`src/rtl/gen_txen_frame.sv`:
```
// Transmit frame generator: emits one command word followed by 0..N_MAX data words
// per accepted start, holding txen high across the frame, then inserts a guard gap.
// Latency: frame begins the cycle after the accepting edge; no backpressure (dw_in is zero-latency).
`timescale 1ns/1ps

module gen_txen_frame #(
  parameter int W        = 16,
  parameter int N_MAX    = 32,
  parameter int NW       = 6,
  parameter int WORD_CYC = 20,
  parameter int GAP_CYC  = 8
) (
  input  logic          clk,
  input  logic          rst_n,
  input  logic          st,
  input  logic          mode,
  input  logic [W-1:0]  cw_in,
  input  logic [NW-1:0] n_dw,
  input  logic [W-1:0]  dw_seed,
  input  logic [W-1:0]  dw_in,
  output logic          dw_req,
  output logic          txen,
  output logic [W-1:0]  DAT,
  output logic [W-1:0]  CW_TX,
  output logic [W-1:0]  DW_TX,
  output logic          word_stb,
  output logic          busy,
  output logic          done,
  output logic          st_ovr
);

  // One counter serves both the word slots and the guard gap, so size it for the longer.
  localparam int CMAX = (WORD_CYC > GAP_CYC) ? WORD_CYC : GAP_CYC;
  localparam int CNTW = (CMAX > 1) ? $clog2(CMAX) : 1;

  localparam logic [CNTW-1:0] SLOT_LAST = CNTW'(WORD_CYC - 1);
  localparam logic [CNTW-1:0] GAP_LAST  = CNTW'(GAP_CYC - 1);
  localparam logic [NW-1:0]   NMAX_V    = NW'(N_MAX);

  typedef enum logic [1:0] {
    S_IDLE = 2'd0,
    S_CW   = 2'd1,
    S_DW   = 2'd2,
    S_GAP  = 2'd3
  } state_t;

  state_t          state;
  state_t          state_nxt;

  logic [CNTW-1:0] cnt;
  logic [NW-1:0]   idx;
  logic [NW-1:0]   n_lat;
  logic            mode_lat;
  logic [W-1:0]    cw_tx_r;
  logic [W-1:0]    dw_tx_r;
  logic [W-1:0]    pat;
  logic            ovr;

  logic            accept;
  logic            slot_end;
  logic            gap_end;
  logic            last_word;
  logic            next_dw;
  logic            cnt_clr;

  // Decode of slot boundaries and whether another data word follows the current slot.
  always_comb begin
    accept    = 1'b0;
    slot_end  = 1'b0;
    gap_end   = 1'b0;
    last_word = 1'b0;
    next_dw   = 1'b0;
    cnt_clr   = 1'b0;

    accept    = (state == S_IDLE) && st;
    slot_end  = (cnt == SLOT_LAST);
    gap_end   = (cnt == GAP_LAST);
    last_word = (idx == (n_lat - NW'(1)));

    // A data word is loaded at the end of the CW slot (if any are requested)
    // and at the end of every DW slot except the last one.
    if (slot_end) begin
      if (state == S_CW) begin
        next_dw = (n_lat != '0);
      end else if (state == S_DW) begin
        next_dw = !last_word;
      end
    end

    // Counter restarts at every slot boundary, on entry to the gap, and idles at 0.
    cnt_clr = (state == S_IDLE)
           || (((state == S_CW) || (state == S_DW)) && slot_end)
           || ((state == S_GAP) && gap_end);
  end

  // State register; reset abandons any frame in flight.
  always_ff @(posedge clk or negedge rst_n) begin
    if (!rst_n) begin
      state <= S_IDLE;
    end else begin
      state <= state_nxt;
    end
  end

  // Next-state and frame outputs, all decoded from the current state and counter.
  always_comb begin
    state_nxt = state;
    txen      = 1'b0;
    busy      = 1'b0;
    word_stb  = 1'b0;
    done      = 1'b0;
    dw_req    = 1'b0;
    DAT       = '0;

    case (state)
      S_IDLE: begin
        if (st) begin
          state_nxt = S_CW;
        end
      end

      S_CW: begin
        txen     = 1'b1;
        busy     = 1'b1;
        word_stb = (cnt == '0);
        DAT      = cw_tx_r;
        dw_req   = mode_lat && next_dw;
        if (slot_end) begin
          state_nxt = (n_lat == '0) ? S_GAP : S_DW;
        end
      end

      S_DW: begin
        txen     = 1'b1;
        busy     = 1'b1;
        word_stb = (cnt == '0);
        DAT      = dw_tx_r;
        dw_req   = mode_lat && next_dw;
        if (slot_end && last_word) begin
          state_nxt = S_GAP;
        end
      end

      S_GAP: begin
        busy = 1'b1;
        done = (cnt == '0);
        if (gap_end) begin
          state_nxt = S_IDLE;
        end
      end

      default: begin
        state_nxt = S_IDLE;
      end
    endcase
  end

  // Shared slot / gap counter.
  always_ff @(posedge clk or negedge rst_n) begin
    if (!rst_n) begin
      cnt <= '0;
    end else if (cnt_clr) begin
      cnt <= '0;
    end else begin
      cnt <= cnt + CNTW'(1);
    end
  end

  // Data-word index within the frame.
  always_ff @(posedge clk or negedge rst_n) begin
    if (!rst_n) begin
      idx <= '0;
    end else if (accept) begin
      idx <= '0;
    end else if (slot_end && (state == S_CW)) begin
      idx <= '0;
    end else if (slot_end && (state == S_DW) && !last_word) begin
      idx <= idx + NW'(1);
    end
  end

  // Frame parameters captured on the accepting edge; count is clamped to N_MAX.
  always_ff @(posedge clk or negedge rst_n) begin
    if (!rst_n) begin
      cw_tx_r  <= '0;
      n_lat    <= '0;
      mode_lat <= 1'b0;
    end else if (accept) begin
      cw_tx_r  <= cw_in;
      n_lat    <= (n_dw > NMAX_V) ? NMAX_V : n_dw;
      mode_lat <= mode;
    end
  end

  // Data word load at each DW slot start: running counter pattern or the external word
  // sampled on the same edge as its request pulse.
  always_ff @(posedge clk or negedge rst_n) begin
    if (!rst_n) begin
      dw_tx_r <= '0;
      pat     <= '0;
    end else if (accept) begin
      pat <= dw_seed;
    end else if (next_dw) begin
      dw_tx_r <= mode_lat ? dw_in : pat;
      pat     <= pat + W'(1);
    end
  end

  // Sticky overrun flag: any start seen while a frame or gap is in progress.
  always_ff @(posedge clk or negedge rst_n) begin
    if (!rst_n) begin
      ovr <= 1'b0;
    end else if (accept) begin
      ovr <= 1'b0;
    end else if (st && (state != S_IDLE)) begin
      ovr <= 1'b1;
    end
  end

  assign CW_TX  = cw_tx_r;
  assign DW_TX  = dw_tx_r;
  assign st_ovr = ovr;

endmodule

```
`config.mk`:
```
export PLATFORM = asap7
export DESIGN_NAME = gen_txen_frame
export DESIGN_NICKNAME = d
export VERILOG_FILES = /design/src/rtl/gen_txen_frame.sv
export SDC_FILE = /design/constraint.sdc
export NUM_CORES = 1
export LEC_CHECK = 0
export BUFFER_PORTS_ARGS = -buffer_cell BUFx4_ASAP7_75t_R
export CORE_AREA = 1.2 1.2 11.5 11.7
export CORNER = WC
export DETAILED_ROUTE_END_ITERATION = 12
export DIE_AREA = 0 0 12.7 12.9
export PLACE_DENSITY = 0.83
export SETUP_SLACK_MARGIN = 10.0
export SYNTH_ARGS = -nofsm -noshare
export SYNTH_HDL_FRONTEND = slang
export SYNTH_SLANG_ARGS = --single-unit
```
`constraint.sdc`:
```
# times in ps, capacitances in fF
create_clock -name clk -period 860 [get_ports clk]
set_input_delay 129 -clock clk [delete_from_list [all_inputs] [get_ports clk]]
set_output_delay 129 -clock clk [all_outputs]
set_load 1 [all_outputs]
```
`asap7_excerpts/config.mk`:
```
# Excerpt of asap7/config.mk
# The design's config.mk overrides what is set with ?=.
export DONT_USE_CELLS          = *x1p*_ASAP7* *xp*_ASAP7*
export DONT_USE_CELLS          += SDF* ICG*
export PLACE_DENSITY ?= 0.60
export MIN_ROUTING_LAYER       ?= M2
export MIN_CLK_ROUTING_LAYER   ?= M4
export MAX_ROUTING_LAYER       ?= M7
```
`asap7_excerpts/tech.lef`:
```
# Excerpt of asap7/lef/asap7_tech_1x_201209.lef
LAYER M2
  TYPE ROUTING ;
  DIRECTION HORIZONTAL ;
  WIDTH 0.018 ;
  PITCH 0.045 0.036 ;
END M2
LAYER M3
  TYPE ROUTING ;
  DIRECTION VERTICAL ;
  PITCH 0.036 ;
  WIDTH 0.018 ;
END M3
LAYER M4
  TYPE ROUTING ;
  DIRECTION HORIZONTAL ;
  PITCH 0.048 ;
  WIDTH 0.024 ;
END M4
LAYER M5
  TYPE ROUTING ;
  DIRECTION VERTICAL ;
  PITCH 0.048 ;
  WIDTH 0.024 ;
END M5
LAYER M6
  TYPE ROUTING ;
  DIRECTION HORIZONTAL ;
  PITCH 0.064 ;
  WIDTH 0.032 ;
END M6
LAYER M7
  TYPE ROUTING ;
  DIRECTION VERTICAL ;
  PITCH 0.064 ;
  WIDTH 0.032 ;
  TYPE ROUTING ;
  DIRECTION VERTICAL ;
END M7
# Excerpt of asap7/lef/asap7sc7p5t_28_R_1x_220121a.lef
SITE asap7sc7p5t
  CLASS CORE ;
  SIZE 0.054 BY 0.270 ;
END asap7sc7p5t
```
`asap7_excerpts/setRC.tcl`:
```
# Excerpt of asap7/setRC.tcl
# Resistance in kohm and capacitance in fF, per um of wire. Final timing uses extracted values instead.
set_layer_rc -layer M2 -resistance 4.62311E-02 -capacitance 1.84542E-01
set_layer_rc -layer M3 -resistance 3.63251E-02 -capacitance 1.53955E-01
set_layer_rc -layer M4 -resistance 2.03083E-02 -capacitance 1.89434E-01
set_layer_rc -layer M5 -resistance 1.93005E-02 -capacitance 1.71593E-01
set_layer_rc -layer M6 -resistance 1.18619E-02 -capacitance 1.76146E-01
set_layer_rc -layer M7 -resistance 1.25311E-02 -capacitance 1.47030E-01
set_wire_rc -signal -resistance 3.23151E-02 -capacitance 1.73323E-01
set_wire_rc -clock -resistance 5.13971E-02 -capacitance 1.44549E-01
```
`asap7_excerpts/cells.lib`:
```
/* Excerpt of the cell library that the flow read, with its values unchanged. Cells: for some kinds
   of gate, the type with the most instances after synthesis of run 1. Some cells of the worst setup
   path after layout of run 1 are included. Some of that path's arcs have their delay table, with
   only the index points near the path's slews and loads. Of an arc's conditions, only those that
   set its delay on the path are kept. The other tables are samples, cut to their first index
   points. Units and nominal conditions, the same in each file, are given once. Everything else is
   left out. */
/* asap7/lib/NLDM/asap7sc7p5t_AO_RVT_SS_nldm_211120.lib.gz */
library (asap7sc7p5t_AO_RVT_SS_nldm_211120) {
  delay_model : table_lookup;
  capacitive_load_unit (1,ff);
  leakage_power_unit : "1pW";
  time_unit : "1ps";
  voltage_unit : "1V";
  nom_temperature : 100;
  nom_voltage : 0.63;
  operating_conditions (PVT_0P63V_100C) {
    process : 1;
    temperature : 100;
    voltage : 0.63;
  }
  lu_table_template (delay_template_7x7_x1) {
    variable_1 : input_net_transition;
    variable_2 : total_output_net_capacitance;
  }
  power_lut_template (power_template_7x7_x1) {
    variable_1 : input_transition_time;
    variable_2 : total_output_net_capacitance;
  }
  cell (AO21x1_ASAP7_75t_R) {
    area : 0.08748;
    leakage_power () {
      value : 1595.57;
    }
    pin (Y) {
      direction : output;
      function : "(A1 * A2) + (B)";
      max_capacitance : 46.08;
      internal_power () {
        related_pin : "B";
        when : "(!A1 * !A2)";
        rise_power (power_template_7x7_x1) {
          index_1 ("5, 10, 20");
          index_2 ("0.72, 1.44");
          values ( \
            "0.0825674, 0.085276", \
            "0.0801757, 0.0829891", \
            "0.0757783, 0.0782676" \
          );
        }
      }
    }
    pin (A1) {
      direction : input;
      capacitance : 0.514506;
    }
    pin (A2) {
      direction : input;
      capacitance : 0.528252;
    }
    pin (B) {
      direction : input;
      capacitance : 0.529141;
    }
  }
  cell (AO32x1_ASAP7_75t_R) {
    area : 0.11664;
    pin (Y) {
      direction : output;
      function : "(A1 * A2 * A3) + (B1 * B2)";
      max_capacitance : 46.08;
      timing () {
        related_pin : "A3";
        timing_sense : positive_unate;
        timing_type : combinational;
        when : "(A1 * A2 * B1 * !B2)";
        cell_fall (delay_template_7x7_x1) {
          index_1 ("20, 40");
          index_2 ("1.44, 2.88, 5.76");
          values ( \
            "53.771, 62.5539, 77.7741", \
            "58.8017, 67.57, 82.8114" \
          );
        }
      }
    }
    pin (A1) {
      direction : input;
      capacitance : 0.466978;
    }
    pin (A2) {
      direction : input;
      capacitance : 0.382854;
    }
    pin (A3) {
      direction : input;
      capacitance : 0.431154;
    }
    pin (B1) {
      direction : input;
      capacitance : 0.415392;
    }
    pin (B2) {
      direction : input;
      capacitance : 0.373094;
    }
  }
}
/* asap7/lib/NLDM/asap7sc7p5t_INVBUF_RVT_SS_nldm_220122.lib.gz */
library (asap7sc7p5t_INVBUF_RVT_SS_nldm_211120) {
  cell (INVx1_ASAP7_75t_R) {
    area : 0.04374;
    leakage_power () {
      value : 707.158;
    }
    pin (Y) {
      direction : output;
      function : "!A";
      max_capacitance : 46.08;
    }
    pin (A) {
      direction : input;
      capacitance : 0.578766;
    }
  }
}
/* asap7/lib/NLDM/asap7sc7p5t_SEQ_RVT_SS_nldm_220123.lib */
library (asap7sc7p5t_SEQ_RVT_SS_nldm_220123) {
  power_lut_template (passive_power_template_7x1) {
    variable_1 : input_transition_time;
  }
  cell (DFFASRHQNx1_ASAP7_75t_R) {
    area : 0.37908;
    leakage_power () {
      value : 4004.39;
    }
    pin (QN) {
      direction : output;
      function : "IQN";
      max_capacitance : 46.08;
    }
    pin (CLK) {
      direction : input;
      capacitance : 0.433982;
      internal_power () {
        when : "(!D * !RESETN * !SETN * !QN)";
        rise_power (passive_power_template_7x1) {
          index_1 ("5, 10");
          values ( \
            "0.212268, 0.210696" \
          );
        }
      }
    }
    pin (D) {
      direction : input;
      capacitance : 0.527811;
    }
    pin (RESETN) {
      direction : input;
      capacitance : 0.704025;
    }
    pin (SETN) {
      direction : input;
      capacitance : 1.02641;
    }
    ff (IQN,IQNN) {
      clear : "!SETN";
      clocked_on : "CLK";
      next_state : "!D";
      preset : "!RESETN";
    }
  }
}
/* asap7/lib/NLDM/asap7sc7p5t_SIMPLE_RVT_SS_nldm_211120.lib.gz */
library (asap7sc7p5t_SIMPLE_RVT_SS_nldm_211120) {
  lu_table_template (delay_template_7x7_x1) {
    variable_1 : input_net_transition;
    variable_2 : total_output_net_capacitance;
  }
  cell (AND2x2_ASAP7_75t_R) {
    area : 0.08748;
    leakage_power () {
      value : 2258.46;
    }
    pin (Y) {
      direction : output;
      function : "(A * B)";
      max_capacitance : 92.16;
    }
    pin (A) {
      direction : input;
      capacitance : 0.447496;
    }
    pin (B) {
      direction : input;
      capacitance : 0.490388;
    }
  }
  cell (AND3x2_ASAP7_75t_R) {
    area : 0.10206;
    pin (Y) {
      direction : output;
      function : "(A * B * C)";
      max_capacitance : 92.16;
      timing () {
        related_pin : "C";
        timing_sense : positive_unate;
        timing_type : combinational;
        cell_fall (delay_template_7x7_x1) {
          index_1 ("20, 40");
          index_2 ("1.44, 2.88");
          values ( \
            "31.6726, 36.1563", \
            "38.6672, 43.1423" \
          );
        }
      }
    }
    pin (A) {
      direction : input;
      capacitance : 0.548068;
    }
    pin (B) {
      direction : input;
      capacitance : 0.509482;
    }
    pin (C) {
      direction : input;
      capacitance : 0.542222;
    }
  }
  cell (NOR2x1_ASAP7_75t_R) {
    area : 0.08748;
    leakage_power () {
      value : 1352.53;
    }
    pin (Y) {
      direction : output;
      function : "(!A * !B)";
      max_capacitance : 46.08;
      timing () {
        related_pin : "B";
        timing_sense : negative_unate;
        timing_type : combinational;
        cell_rise (delay_template_7x7_x1) {
          index_1 ("20, 40");
          index_2 ("0.72, 1.44, 2.88");
          values ( \
            "16.5138, 21.2471, 30.6211", \
            "20.4932, 26.8619, 36.9603" \
          );
        }
      }
    }
    pin (A) {
      direction : input;
      capacitance : 0.940205;
    }
    pin (B) {
      direction : input;
      capacitance : 0.955654;
    }
  }
  cell (OR5x1_ASAP7_75t_R) {
    area : 0.11664;
    pin (Y) {
      direction : output;
      function : "(A) + (B) + (C) + (D) + (E)";
      max_capacitance : 46.08;
      timing () {
        related_pin : "E";
        timing_sense : positive_unate;
        timing_type : combinational;
        cell_fall (delay_template_7x7_x1) {
          index_1 ("10, 20, 40");
          index_2 ("0.72, 1.44, 2.88");
          values ( \
            "71.802, 78.8959, 90.0949", \
            "73.7134, 80.7947, 91.9709", \
            "76.7967, 83.8743, 95.0801" \
          );
        }
      }
    }
    pin (A) {
      direction : input;
      capacitance : 0.483058;
    }
    pin (B) {
      direction : input;
      capacitance : 0.434739;
    }
    pin (C) {
      direction : input;
      capacitance : 0.433194;
    }
    pin (D) {
      direction : input;
      capacitance : 0.434474;
    }
    pin (E) {
      direction : input;
      capacitance : 0.47167;
    }
  }
  cell (XOR2x2_ASAP7_75t_R) {
    area : 0.16038;
    pin (Y) {
      direction : output;
      function : "(A * !B) + (!A * B)";
      max_capacitance : 92.16;
      timing () {
        related_pin : "A";
        timing_sense : positive_unate;
        timing_type : combinational;
        when : "!B";
        cell_fall (delay_template_7x7_x1) {
          index_1 ("80, 160, 320");
          index_2 ("1.44, 2.88, 5.76");
          values ( \
            "61.8452, 67.5368, 76.4102", \
            "77.5574, 83.5765, 93.1046", \
            "98.5988, 105.341, 115.534" \
          );
        }
      }
    }
    pin (A) {
      direction : input;
      capacitance : 0.847255;
    }
    pin (B) {
      direction : input;
      capacitance : 0.901156;
    }
  }
}
```
# --- Use of the excerpt's cells after synthesis of run 1 ---
synth_cells_by_type:
  columns: ["cell_type", "count", "area_um2"]
  rows:
  - ["DFFASRHQNx1", 69, 26.157]
  - ["INVx1", 55, 2.406]
  - ["AO21x1", 48, 4.199]
  - ["AND2x2", 38, 3.324]
  - ["NOR2x1", 27, 2.362]
  - ["XOR2x2", 6, 0.962]
  - ["OR5x1", 5, 0.583]
  - ["AO32x1", 2, 0.233]
  - ["AND3x2", 2, 0.204]
  - ["types not in the excerpt (23)", 188, 21.666]
  - ["all cells", 440, 62.096]

# --- Worst setup path after layout of run 1, arc by arc ---
# Loads are pin plus wire capacitance. Wire resistance can move a delay away from a plain table lookup.
layout_path_start:
  path_type: "flip-flop to output port"
  launch_clk_at_ps: 94.9
layout_path_arcs:
  columns: ["cell_type", "pins", "edge_in_out", "input_wire_delay_ps", "input_slew_ps", "fanout", "load_fF", "cell_delay_ps", "out_arrival_ps"]
  rows:
  - ["DFFASRHQNx1", "CLK -> QN", "rise -> fall", 0.0, 49.7, 6, 5.34, 136.3, 231.3]
  - ["XOR2x2", "A -> Y", "fall -> fall", 0.5, 85.8, 2, 1.18, 61.9, 293.6]
  - ["OR5x1", "E -> Y", "fall -> fall", 0.1, 19.0, 1, 0.63, 72.6, 366.3]
  - ["AND3x2", "C -> Y", "fall -> fall", 0.1, 25.3, 3, 2.85, 37.7, 404.1]
  - ["AO32x1", "A3 -> Y", "fall -> fall", 0.6, 21.2, 4, 2.71, 61.7, 466.3]
  - ["NOR2x1", "B -> Y", "fall -> rise", 0.3, 38.5, 2, 1.97, 30.0, 496.6]
  - ["NOR2x1", "B -> Y", "rise -> fall", 0.3, 40.2, 1, 1.30, 24.8, 521.7]
  - ["BUFx4", "A -> Y", "fall -> fall", 0.2, 54.2, 1, 1.26, 54.1, 576.0]
layout_capture:
  arrival_time_ps: 576.2
  required_time_ps: 731.0
  slack_ps: 154.8

==> results of run 1 <==
## placed cells by master (no fill, tap or decap)
| cell | count |
|---|---|
| AND2x2 | 38 |
| AND3x1 | 15 |
| AND3x2 | 2 |
| AND4x1 | 2 |
| AND5x1 | 2 |
| AND5x2 | 1 |
| AO21x1 | 48 |
| AO22x1 | 2 |
| AO31x2 | 8 |
| AO32x1 | 2 |
| BUFx10 | 1 |
| BUFx2 | 16 |
| BUFx3 | 1 |
| BUFx4 | 111 |
| BUFx8 | 1 |
| DFFASRHQNx1 | 69 |
| INVx1 | 55 |
| INVx3 | 1 |
| NAND2x1 | 21 |
| NAND2x2 | 4 |
| NOR2x1 | 27 |
| OA211x2 | 7 |
| OA21x2 | 24 |
| OAI21x1 | 10 |
| OAI22x1 | 16 |
| OR2x2 | 11 |
| OR3x1 | 14 |
| OR3x2 | 1 |
| OR4x1 | 10 |
| OR5x1 | 5 |
| TIEHIx1 | 69 |
| XNOR2x1 | 3 |
| XNOR2x2 | 9 |
| XOR2x2 | 6 |
## cells by family after synthesis
logic type,synth area share
and+or+nand+nor,0.229
AOI/OAI and AO/OA,0.215
buffers and inverters,0.0869
DFF,0.421
xor gates and xnor gates,0.0472
other,0.000704
## area by class of cell
cell class	instances	area, um^2	share of cell area
Sequential cell	69	26.2	0.338
Multi-Input combinational cell	288	30.5	0.394
Clock buffer	13	1.18	0.0153
Timing Repair Buffer	117	11.8	0.152
Clock inverter	1	0.0729	0.000943
Inverter	55	2.41	0.0311
Tie cell	69	3.02	0.0390
Tap cell	76	2.22	0.0287
## stage by stage
step	cells	worst slack [ps]	utilization	area, um^2	hold slack, ps
CTS	688	155	0.739	77.3	65.4
global placement	674	267	0.727	76.1	107
finish	688	155	0.739	77.3	66.7
floorplan	508	278	-	65.1	101
global route	688	125	0.739	77.3	57.2
detailed placement	674	254	0.727	76.1	107
## report_power, final
part	leakage, nW	switching (mW)	internal [mW]
clock	19.0	0.0237	0.0172
combinational	714	0.0733	0.102
sequential	144	0.0306	0.0921
total	878	0.128	0.211
## worst max-delay path, delay by kind of cell (launching register included)
kind	cells	cell delay (ps)
buffers and inverters	1	54
flip-flops	1	136
AO/OA/AOI/OAI	1	62
AND/OR/NAND/NOR	4	165
XOR/XNOR	1	62
## worst paths after layout
kind | startpoint | end | slack [ps]
setup reg to reg | n_lat[2] | DW_TX[9] | 237
hold / removal | mode | mode_lat | 67
min in group asynchronous | rst_n | CW_TX[11] | 67
setup / recovery | n_lat[2] | dw_req | 155
max in group asynchronous | rst_n | idx[5] | 706
hold reg to reg | st_ovr | st_ovr | 108
## metal layers
layer  wire [um]  up-vias  GRT usage
M1             -     1737          -
M2           457     2477      0.227
M3           637      339      0.195
M4           157       78     0.0268
M7             0        -          0
M5            71        0     0.0336
M6             0        0          0
## flip-flops by register name, summed over array words and instances, names as in the netlist
register,count
idx,6
DW_TX,16
CW_TX,16
n_lat,6
state,2
cnt,5
pat,16
mode_lat,1
st_ovr,1
## Yosys cell counts
master	number	area share
DFFASRHQNx1	69	0.42
INVx1	55	0.039
AO21x1	48	0.068
AND2x2	38	0.054
NOR2x1	27	0.038
OA21x2	24	0.039
NAND2x1	21	0.030
BUFx2	17	0.020
OAI22x1	16	0.038
AND3x1	15	0.021
OR3x1	14	0.020
OR2x2	11	0.015
OAI21x1	10	0.019
OR4x1	10	0.016
XNOR2x2	9	0.023
AO31x2	8	0.030
OA211x2	7	0.013
XOR2x2	6	0.015
OR5x1	5	0.0094
BUFx12f	4	0.017
NAND2x2	4	0.0094
BUFx3	3	0.0042
BUFx6f	3	0.0070
XNOR2x1	3	0.0085
AND3x2	2	0.0033
AND4x1	2	0.0033
AND5x1	2	0.0038
AO22x1	2	0.0042
AO32x1	2	0.0038
AND5x2	1	0.0047
OR3x2	1	0.0016
TIEHIx1	1	0.00070
==> summary.txt, run 1 <==
Floorplanning
  • Total core area: about 100 um^2
  • Row cnt: 38
  • Die X: 12.7 um
  • Total Die Area: roughly 160 um^2
  • Initial Utilization: 0.593
  • Die Y-Extent: 12.9 um
  • IO Pins: ~110

STA
  • Hold Fails Final Rpt: 0
  • Final setup vio count: 0
  • Setup TNS: 0 ps
  • Layout Skew: a little over 10 ps
  • Minimum clock period after layout: 705 ps
  • RSZ-0062 raised after global routing: false
  • Worst rel slew slack: 0.148
  • Worst Tran Pin Value: around 270 ps
  • Period utilization: 0.820
  • Slew Viols, Final: 0
  • F_max: around 1400 MHz

Global routing
  • Global-route wire length before repair: around 2100 um
  • Pin count of the biggest net entering global routing: 70
  • All-Layer GR Usage: 0.0982
  • Vias in the first global route: around 4300
  • Grt ovf: 0

Placement
  • PortBufs: 111
  • GPL Wtd Cong: 0.556
  • HPWL Detailed: 1040 um

Layout
  • Share of layout cells above drive strength 1: 0.395
  • Area growth syn-to-layout: 24.5%
  • Diodes inserted: 0
  • Nets: 667
  • FILL cells: 552

Route
  • WL final: 1320 um
  • Via count: between 4000 and 5000
  • Post-DRT Antenna Nets: 0
  • WL/cell: 1.92 um
  • Initial drt markers: 145
  • Residual DRC: 0
  • DR vias/cell: 6.73
  • First-pass detailed-route iteration total: 4

Critical path
  • Worst R2R Path Depth: 7
  • Worst setup EP type: output pin
  • Worst endpoint data arrival time: between 500 and 600 ps
  • Crit path cell chain: XOR2x2 > OR5x1 > AND3x2 > AO32x1 > NOR2x1 > NOR2x1 > BUFx4
  • CP Class: register to output pin
  • Most used cell, CP: NOR2x1
  • CP startpoint kind: register
  • CP max stage cell: DFFASRHQNx1
  • Worst Path Max Fanout: 6
  • Worst Path Required: 731 ps
  • Slowest stage delay, CP: 136 ps

Min path
  • Hold/Removal Path Class: input port to register
  • Hold depth: 2

Clocking
  • CTS Buffer Depth: 2
  • CTS tree: done
  • Hold-fix buffers, CTS: 0
  • TritonCTS buffer count: 9
  • Worst skew pair latency: just under 100 ps
  • # resized after CTS: 0
  • Clk sinks: approximately 70
  • Clock transition at path regs: between 50 and 60 ps
  • CTS root buf: BUFx2
  • Post CTS Setup Buffer Count: 0
  • H-tree depth: 3

Synthesis
  • Post-synth cell types: 32
  • Mapped Area: 62.1 um^2
  • Syn Area/Cell: about 0.14 um^2
  • Post-synthesis sequential area ratio: 0.421
  • Gate Count Post-Synth: 440
  • #FFs+latches synth: slightly below 70
  • Synthesis Warnings: 1

Power and ir drop
  • PwrDens: around 4400 mW/mm^2
  • Leakage: 878 nW
  • Total power draw: between 300 and 400 uW
  • Max rail drop VDD: 0.00207 V

Outcome
  • Status: completed

Flow run
  • Max-cap viol count: 0
(Power assumes the default switching activity.)
==> run 2, diff against run 1 <==
- CORE_AREA: 1.2 1.2 11.5 11.7 -> 1.2 1.2 12.5 12.7
- DIE_AREA: 0 0 12.7 12.9 -> 0 0 13.7 13.9
- PLACE_DENSITY: 0.83 -> 0.73
- clock period: 860 -> 570 ps (I/O delays scaled with it)
==> summary.txt, run 2 (synthesis gave the netlist of run 1 again) <==
Outcome
  • Status: finished with violations
  • Failing checks: setup timing

Floorplanning
  • Die Y-Extent: 13.9 um (+7.8%)
  • IO Pins: 112 (unchanged)
  • Total Die Area: 190 um^2 (+16%)
  • Initial Utilization: 0.488 (-0.105)
  • Total core area: 127 um^2 (+22%)
  • Row cnt: 42 (+11%)
  • Die X: 13.7 um (+7.9%)

STA
  • Worst Tran Pin Value: 267 ps (-5.36 ps)
  • Slew Viols, Final: 0 (unchanged)
  • Layout Skew: 6.94 ps (-3.20 ps)
  • Setup TNS: -40.2 ps (-40.2 ps)
  • Period utilization: 1.07
  • RSZ-0062 raised after global routing: true
  • Minimum clock period after layout: slightly above 600 ps
  • Worst setup margin: -40.2 ps (-195 ps)
  • Hold Fails Final Rpt: 0 (unchanged)
  • F_max: 1640 MHz
  • Final setup vio count: 1 (+1)
  • Worst rel slew slack: 0.165 (+0.0168)

Route
  • WL/cell: 1.89 um (-1.5%)
  • Via count: 4775 (+3.1%)
  • WL final: 1370 um (+3.6%)
  • DR vias/cell: 6.60 (-2.0%)
  • First-pass detailed-route iteration total: 4 (unchanged)
  • Initial drt markers: 137 (-5.5%)
  • Post-DRT Antenna Nets: 0 (unchanged)
  • Residual DRC: 0 (unchanged)

Clocking
  • Clock transition at path regs: 33 ps (-18 ps)
  • CTS tree: done
  • H-tree depth: 3 (unchanged)
  • Clk sinks: 69 (unchanged)
  • CTS Buffer Depth: 2 (unchanged)
  • CTS root buf: BUFx4
  • Hold-fix buffers, CTS: 0 (unchanged)
  • Worst skew pair latency: 91 ps (-5 ps)
  • TritonCTS buffer count: 9 (unchanged)

Critical path
  • Crit path cell chain: BUFx3 > XOR2x2 > OR5x1 > AND3x2 > AO32x1 > NOR2x2 > NOR2x1 > BUFx4f
  • CP max stage cell: DFFASRHQNx1
  • Worst Path Required: 485 ps (-246 ps)
  • Slowest stage delay, CP: 108 ps (-28 ps)
  • Worst setup EP type: output pin
  • Worst endpoint data arrival time: 525 ps (-51 ps)
  • Worst Path Max Fanout: 3 (-3)
  • CP Class: register to output pin
  • CP startpoint kind: register

Global routing
  • Vias in the first global route: 4296 (+0.75%)
  • M4 GRT Util: 0.0288 (+0.00197)
  • GRT Max-Usage Layer: M2
  • M2 Use GR: 0.205 (-0.0216)
  • GR Util M3: 0.160 (-0.0343)
  • Grt ovf: 0 (unchanged)
  • Global-route wire length before repair: 2130 um (+2.1%)
  • All-Layer GR Usage: 0.0857 (-0.0125)
  • Pin count of the biggest net entering global routing: 70 (unchanged)

Layout
  • Most frequent cells in the layout: 119 x BUFx4, 69 x DFFASRHQNx1, 69 x TIEHIx1
  • Most common cell after layout, fill and taps aside: BUFx4
  • Nets: 693 (+3.9%)
  • Final Util: 0.635 (-0.104)
  • Area growth syn-to-layout: 30.2%
  • Final Cell Area: 80.8 um^2 (+4.5%)
  • Share of layout cells above drive strength 1: 0.425 (+0.0296)
  • Diodes inserted: 0 (unchanged)

Power and ir drop
  • PwrDens: 6810 mW/mm^2 (+55%)
  • Max rail drop VDD: 0.00427 V (+110%)
  • Total power draw: 551 uW (+62%)
  • Leakage: 959 nW (+9.3%)

Placement
  • PortBufs: 111 (unchanged)
  • Area after DPL: 77.4 um^2 (+1.8%)
  • GPL Wtd Cong: 0.548 (-1.4%)
  • HPWL Detailed: 1070 um (+3.3%)

Flow run
  • Max-cap viol count: 0 (unchanged)

Min path
  • Hold/Removal Path Class: input port to register
[run 2: cell types whose count changed in the layout (fill, tap and decap cells not counted), moves of 2 or more]
cell / change
BUFx4: +8
BUFx2: +6
BUFx3: +6
BUFx6f: +2
[run 2: path summary, 6_finish.rpt]
kind                               start  depth (start not counted)  slack [ps]        end
worst max-delay path            n_lat[2]                          8         -40     dw_req
worst min-delay path             n_dw[5]                          2          35   n_lat[5]
worst max register to register  n_lat[2]                         10          11   DW_TX[5]
worst min register to register    st_ovr                          2         109     st_ovr
max in group asynchronous          rst_n                          1         456   state[1]
min in group asynchronous          rst_n                          1          40  CW_TX[10]
[run 2: layout make-up]
type                       instances  area [um^2]
clock inverter                     2        0.146
clock buffer                      14         1.75
fill                             682         46.5
timing repair buffer             143         14.2
sequential                        69         26.2
inverter                          55         2.41
tie                               69         3.02
tap                               84         2.45
multi-input combinational        288         30.8
[run 2: power by group]
group          leakage [nW]  switching, mW  internal (mW)
clock                  33.0         0.0384         0.0453
sequential              144         0.0359          0.139
combinational           782          0.124          0.167
[run 2: per-layer routing]
metal	vias to the layer above	wire length [um]
M6	0	0
M2	2582	530
M4	64	147
M3	338	635
M7	-	0
M1	1791	-
M5	0	56
[run 2: worst max-delay path: cells and delay by family, from the launching register on]
family | cells | cell delay (ps)
AND/OR/NAND/NOR | 4 | 148
flip-flops | 1 | 108
buffers and inverters | 2 | 81
AO/OA/AOI/OAI | 1 | 55
XOR/XNOR | 1 | 42
[run 2: through the flow]
step / std cells / setup WS, ps / hold WS, ps
floorplan: 508 / 31.1 / 57.3
global placement: 694 / 28.4 / 107
detailed placement: 694 / 22.9 / 109
CTS: 722 / -31.0 / 33.8
global route: 724 / -52.1 / 29.7
finish: 724 / -40.2 / 35.1
[run 2: timing repair]
item,in CTS,in global routing
pin swaps,8,3
setup endpoints to repair,17,34
setup buffers,12,1
gates resized for setup,7,2
cloned,0,1
==> run 3, diff against run 2 <==
- CORE_AREA: 1.2 1.2 12.5 12.7 -> 2.5 2.5 13.8 14
- DIE_AREA: 0 0 13.7 13.9 -> 0 0 16.3 16.5
==> summary.txt, run 3 (synthesis gave the netlist of run 1 again) <==
Clocking
  • CTS tree: done
  • TritonCTS buffer count: 9 (unchanged)
  • CTS Buffer Depth: 2 (unchanged)
  • H-tree depth: 3 (unchanged)
  • CTS root buf: BUFx4
  • Hold-fix buffers, CTS: 0 (unchanged)
  • Clock transition at path regs: 33 ps (about the same)
  • Clk sinks: 69 (unchanged)
  • Worst skew pair latency: 91 ps (about the same)

Critical path
  • Worst Path Max Fanout: 5 (+2)
  • CP Class: register to output pin
  • Worst Path Required: 485 ps (about the same)
  • Worst endpoint data arrival time: 534 ps (+10 ps)
  • Worst setup EP type: output pin
  • CP startpoint kind: register

Placement
  • PortBufs: 111 (unchanged)
  • HPWL Detailed: 1210 um (+13%)
  • DP Worst Slack: 18.1 ps (-4.82 ps)
  • GPL Wtd Cong: 0.570 (+4.1%)

Floorplanning
  • Total Die Area: 269 um^2 (+41%)
  • Die Y-Extent: 16.5 um (+19%)
  • IO Pins: 112 (unchanged)
  • Initial Utilization: 0.499 (+0.0119)
  • Total core area: 124 um^2 (-2.4%)
  • Die X: 16.3 um (+19%)
  • Row cnt: 41 (-2.4%)

Layout
  • Most common cell after layout, fill and taps aside: BUFx4
  • Share of layout cells above drive strength 1: 0.448 (+0.0227)
  • Nets: 703 (+1.4%)
  • Diodes inserted: 0 (unchanged)
  • FILL cells: 651 (-4.5%)
  • Most frequent cells in the layout: 119 x BUFx4, 69 x DFFASRHQNx1, 69 x TIEHIx1
  • Area growth syn-to-layout: 34.1%

STA
  • F_max: 1610 MHz (-1.5%)
  • RSZ-0062 raised after global routing: true
  • Slew Viols, Final: 0 (unchanged)
  • Worst Tran Pin Value: 260 ps (-7.72 ps)
  • Layout Skew: 6.47 ps (-0.472 ps)
  • Minimum clock period after layout: 620 ps (+9.56 ps)
  • Worst setup margin: -49.8 ps (-9.56 ps)
  • Period utilization: 1.09 (+0.0168)
  • Worst rel slew slack: 0.189 (+0.0241)
  • Hold Fails Final Rpt: 0 (unchanged)
  • Final setup vio count: 19 (+18)

Global routing
  • Vias in the first global route: 4312 (+0.37%)
  • Grt ovf: 0 (unchanged)
  • Global-route wire length before repair: 2300 um (+8.3%)
  • All-Layer GR Usage: 0.0672 (-0.0185)
  • Pin count of the biggest net entering global routing: 70 (unchanged)

Power and ir drop
  • Max rail drop VDD: 0.00386 V (-9.5%)
  • Total power draw: 553 uW (+0.35%)
  • Leakage: 1060 nW (+10%)
  • PwrDens: 6640 mW/mm^2 (-2.6%)

Route
  • Residual DRC: 0 (unchanged)
  • Via count: 4834 (+1.2%)
  • Initial drt markers: 80 (-42%)
  • WL/cell: 2.15 um (+14%)
  • WL M3: 684 um (+7.7%)
  • DR vias/cell: 6.60 (+0.13%)
  • M4 routed WL: 214 um (+46%)
  • Post-DRT Antenna Nets: 0 (unchanged)
  • First-pass detailed-route iteration total: 3 (-1)
  • WL final: 1580 um (+15%)
  • M2 wire length: 567 um (+7.0%)

Flow run
  • Max-cap viol count: 0 (unchanged)

Outcome
  • Status: finished with violations
  • Failing checks: setup timing

Min path
  • Hold/Removal Path Class: input port to register
==> run 3: cell types whose count changed in the layout (fill, tap and decap cells not counted), sizes merged <==
cell,change
INV,-2
BUF,+12
==> run 3: layer usage <==
layer,GRT usage,up-vias,share of wire
M7,0,-,0
M6,0,0,0
M5,0.0312,2,0.069
M4,0.0306,80,0.14
M3,0.118,336,0.43
M2,0.152,2605,0.36
M1,-,1811,-
==> run 3: stage by stage <==
stage | instances | hold slack, ps | setup TNS (ps) | instance area [um^2] | utilization
2_1_floorplan | 508 | 57.3 | 0 | 65.1 | -
4_1_cts | 717 | 34.5 | -53.1 | 80.5 | 0.648
3_3_place_gp | 695 | 106 | 0 | 77.5 | 0.623
5_1_grt | 732 | 29.5 | -581 | 83.3 | 0.670
3_5_place_dp | 695 | 107 | 0 | 77.5 | 0.623
6_report | 732 | 36.2 | -358 | 83.3 | 0.670
==> run 3: layout make-up <==
cell class	instances	area, um^2	share of cell area
Multi-Input combinational cell	288	31.3	0.376
Sequential cell	69	26.2	0.314
Timing Repair Buffer	153	16.2	0.194
Clock buffer	16	1.84	0.0221
Tap cell	82	2.39	0.0287
Inverter	55	2.41	0.0289
Tie cell	69	3.02	0.0362
==> run 3: what timing repair did <==
item                                    4_1_cts  5_1_grt
setup buffers                                 6       10
cloned                                        0        5
endpoints found under the setup margin       17       48
pin swaps                                    11        7
gates resized for setup                      16       25
==> run 3: power by group <==
part | leakage, nW | internal [mW] | total [mW] | switching (mW)
Clock | 30.9 | 0.0445 | 0.0812 | 0.0367
Combinational | 883 | 0.166 | 0.298 | 0.132
Sequential | 144 | 0.139 | 0.173 | 0.0334
==> run 3: worst max-delay path: stages, from the launching register on <==
cell         delay (ps)
DFFASRHQNx1         120
BUFx3                44
AND3x1               41
XNOR2x2              56
OR3x2                54
AND3x4               41
NOR2x2               18
NOR2x1               24
BUFx4f               44
==> run 3: worst paths after layout <==
| check | start | to | slack, ps | cells past startpoint |
|---|---|---|---|---|
| max in group asynchronous | rst_n | pat[15] | 457 | 1 |
| max | n_lat[2] | dw_req | -50 | 8 |
| min | mode | mode_lat | 36 | 2 |
| min in group asynchronous | rst_n | CW_TX[1] | 44 | 1 |
| max reg2reg | n_lat[2] | DW_TX[14] | -38 | 12 |
| min reg2reg | st_ovr | st_ovr | 107 | 2 |
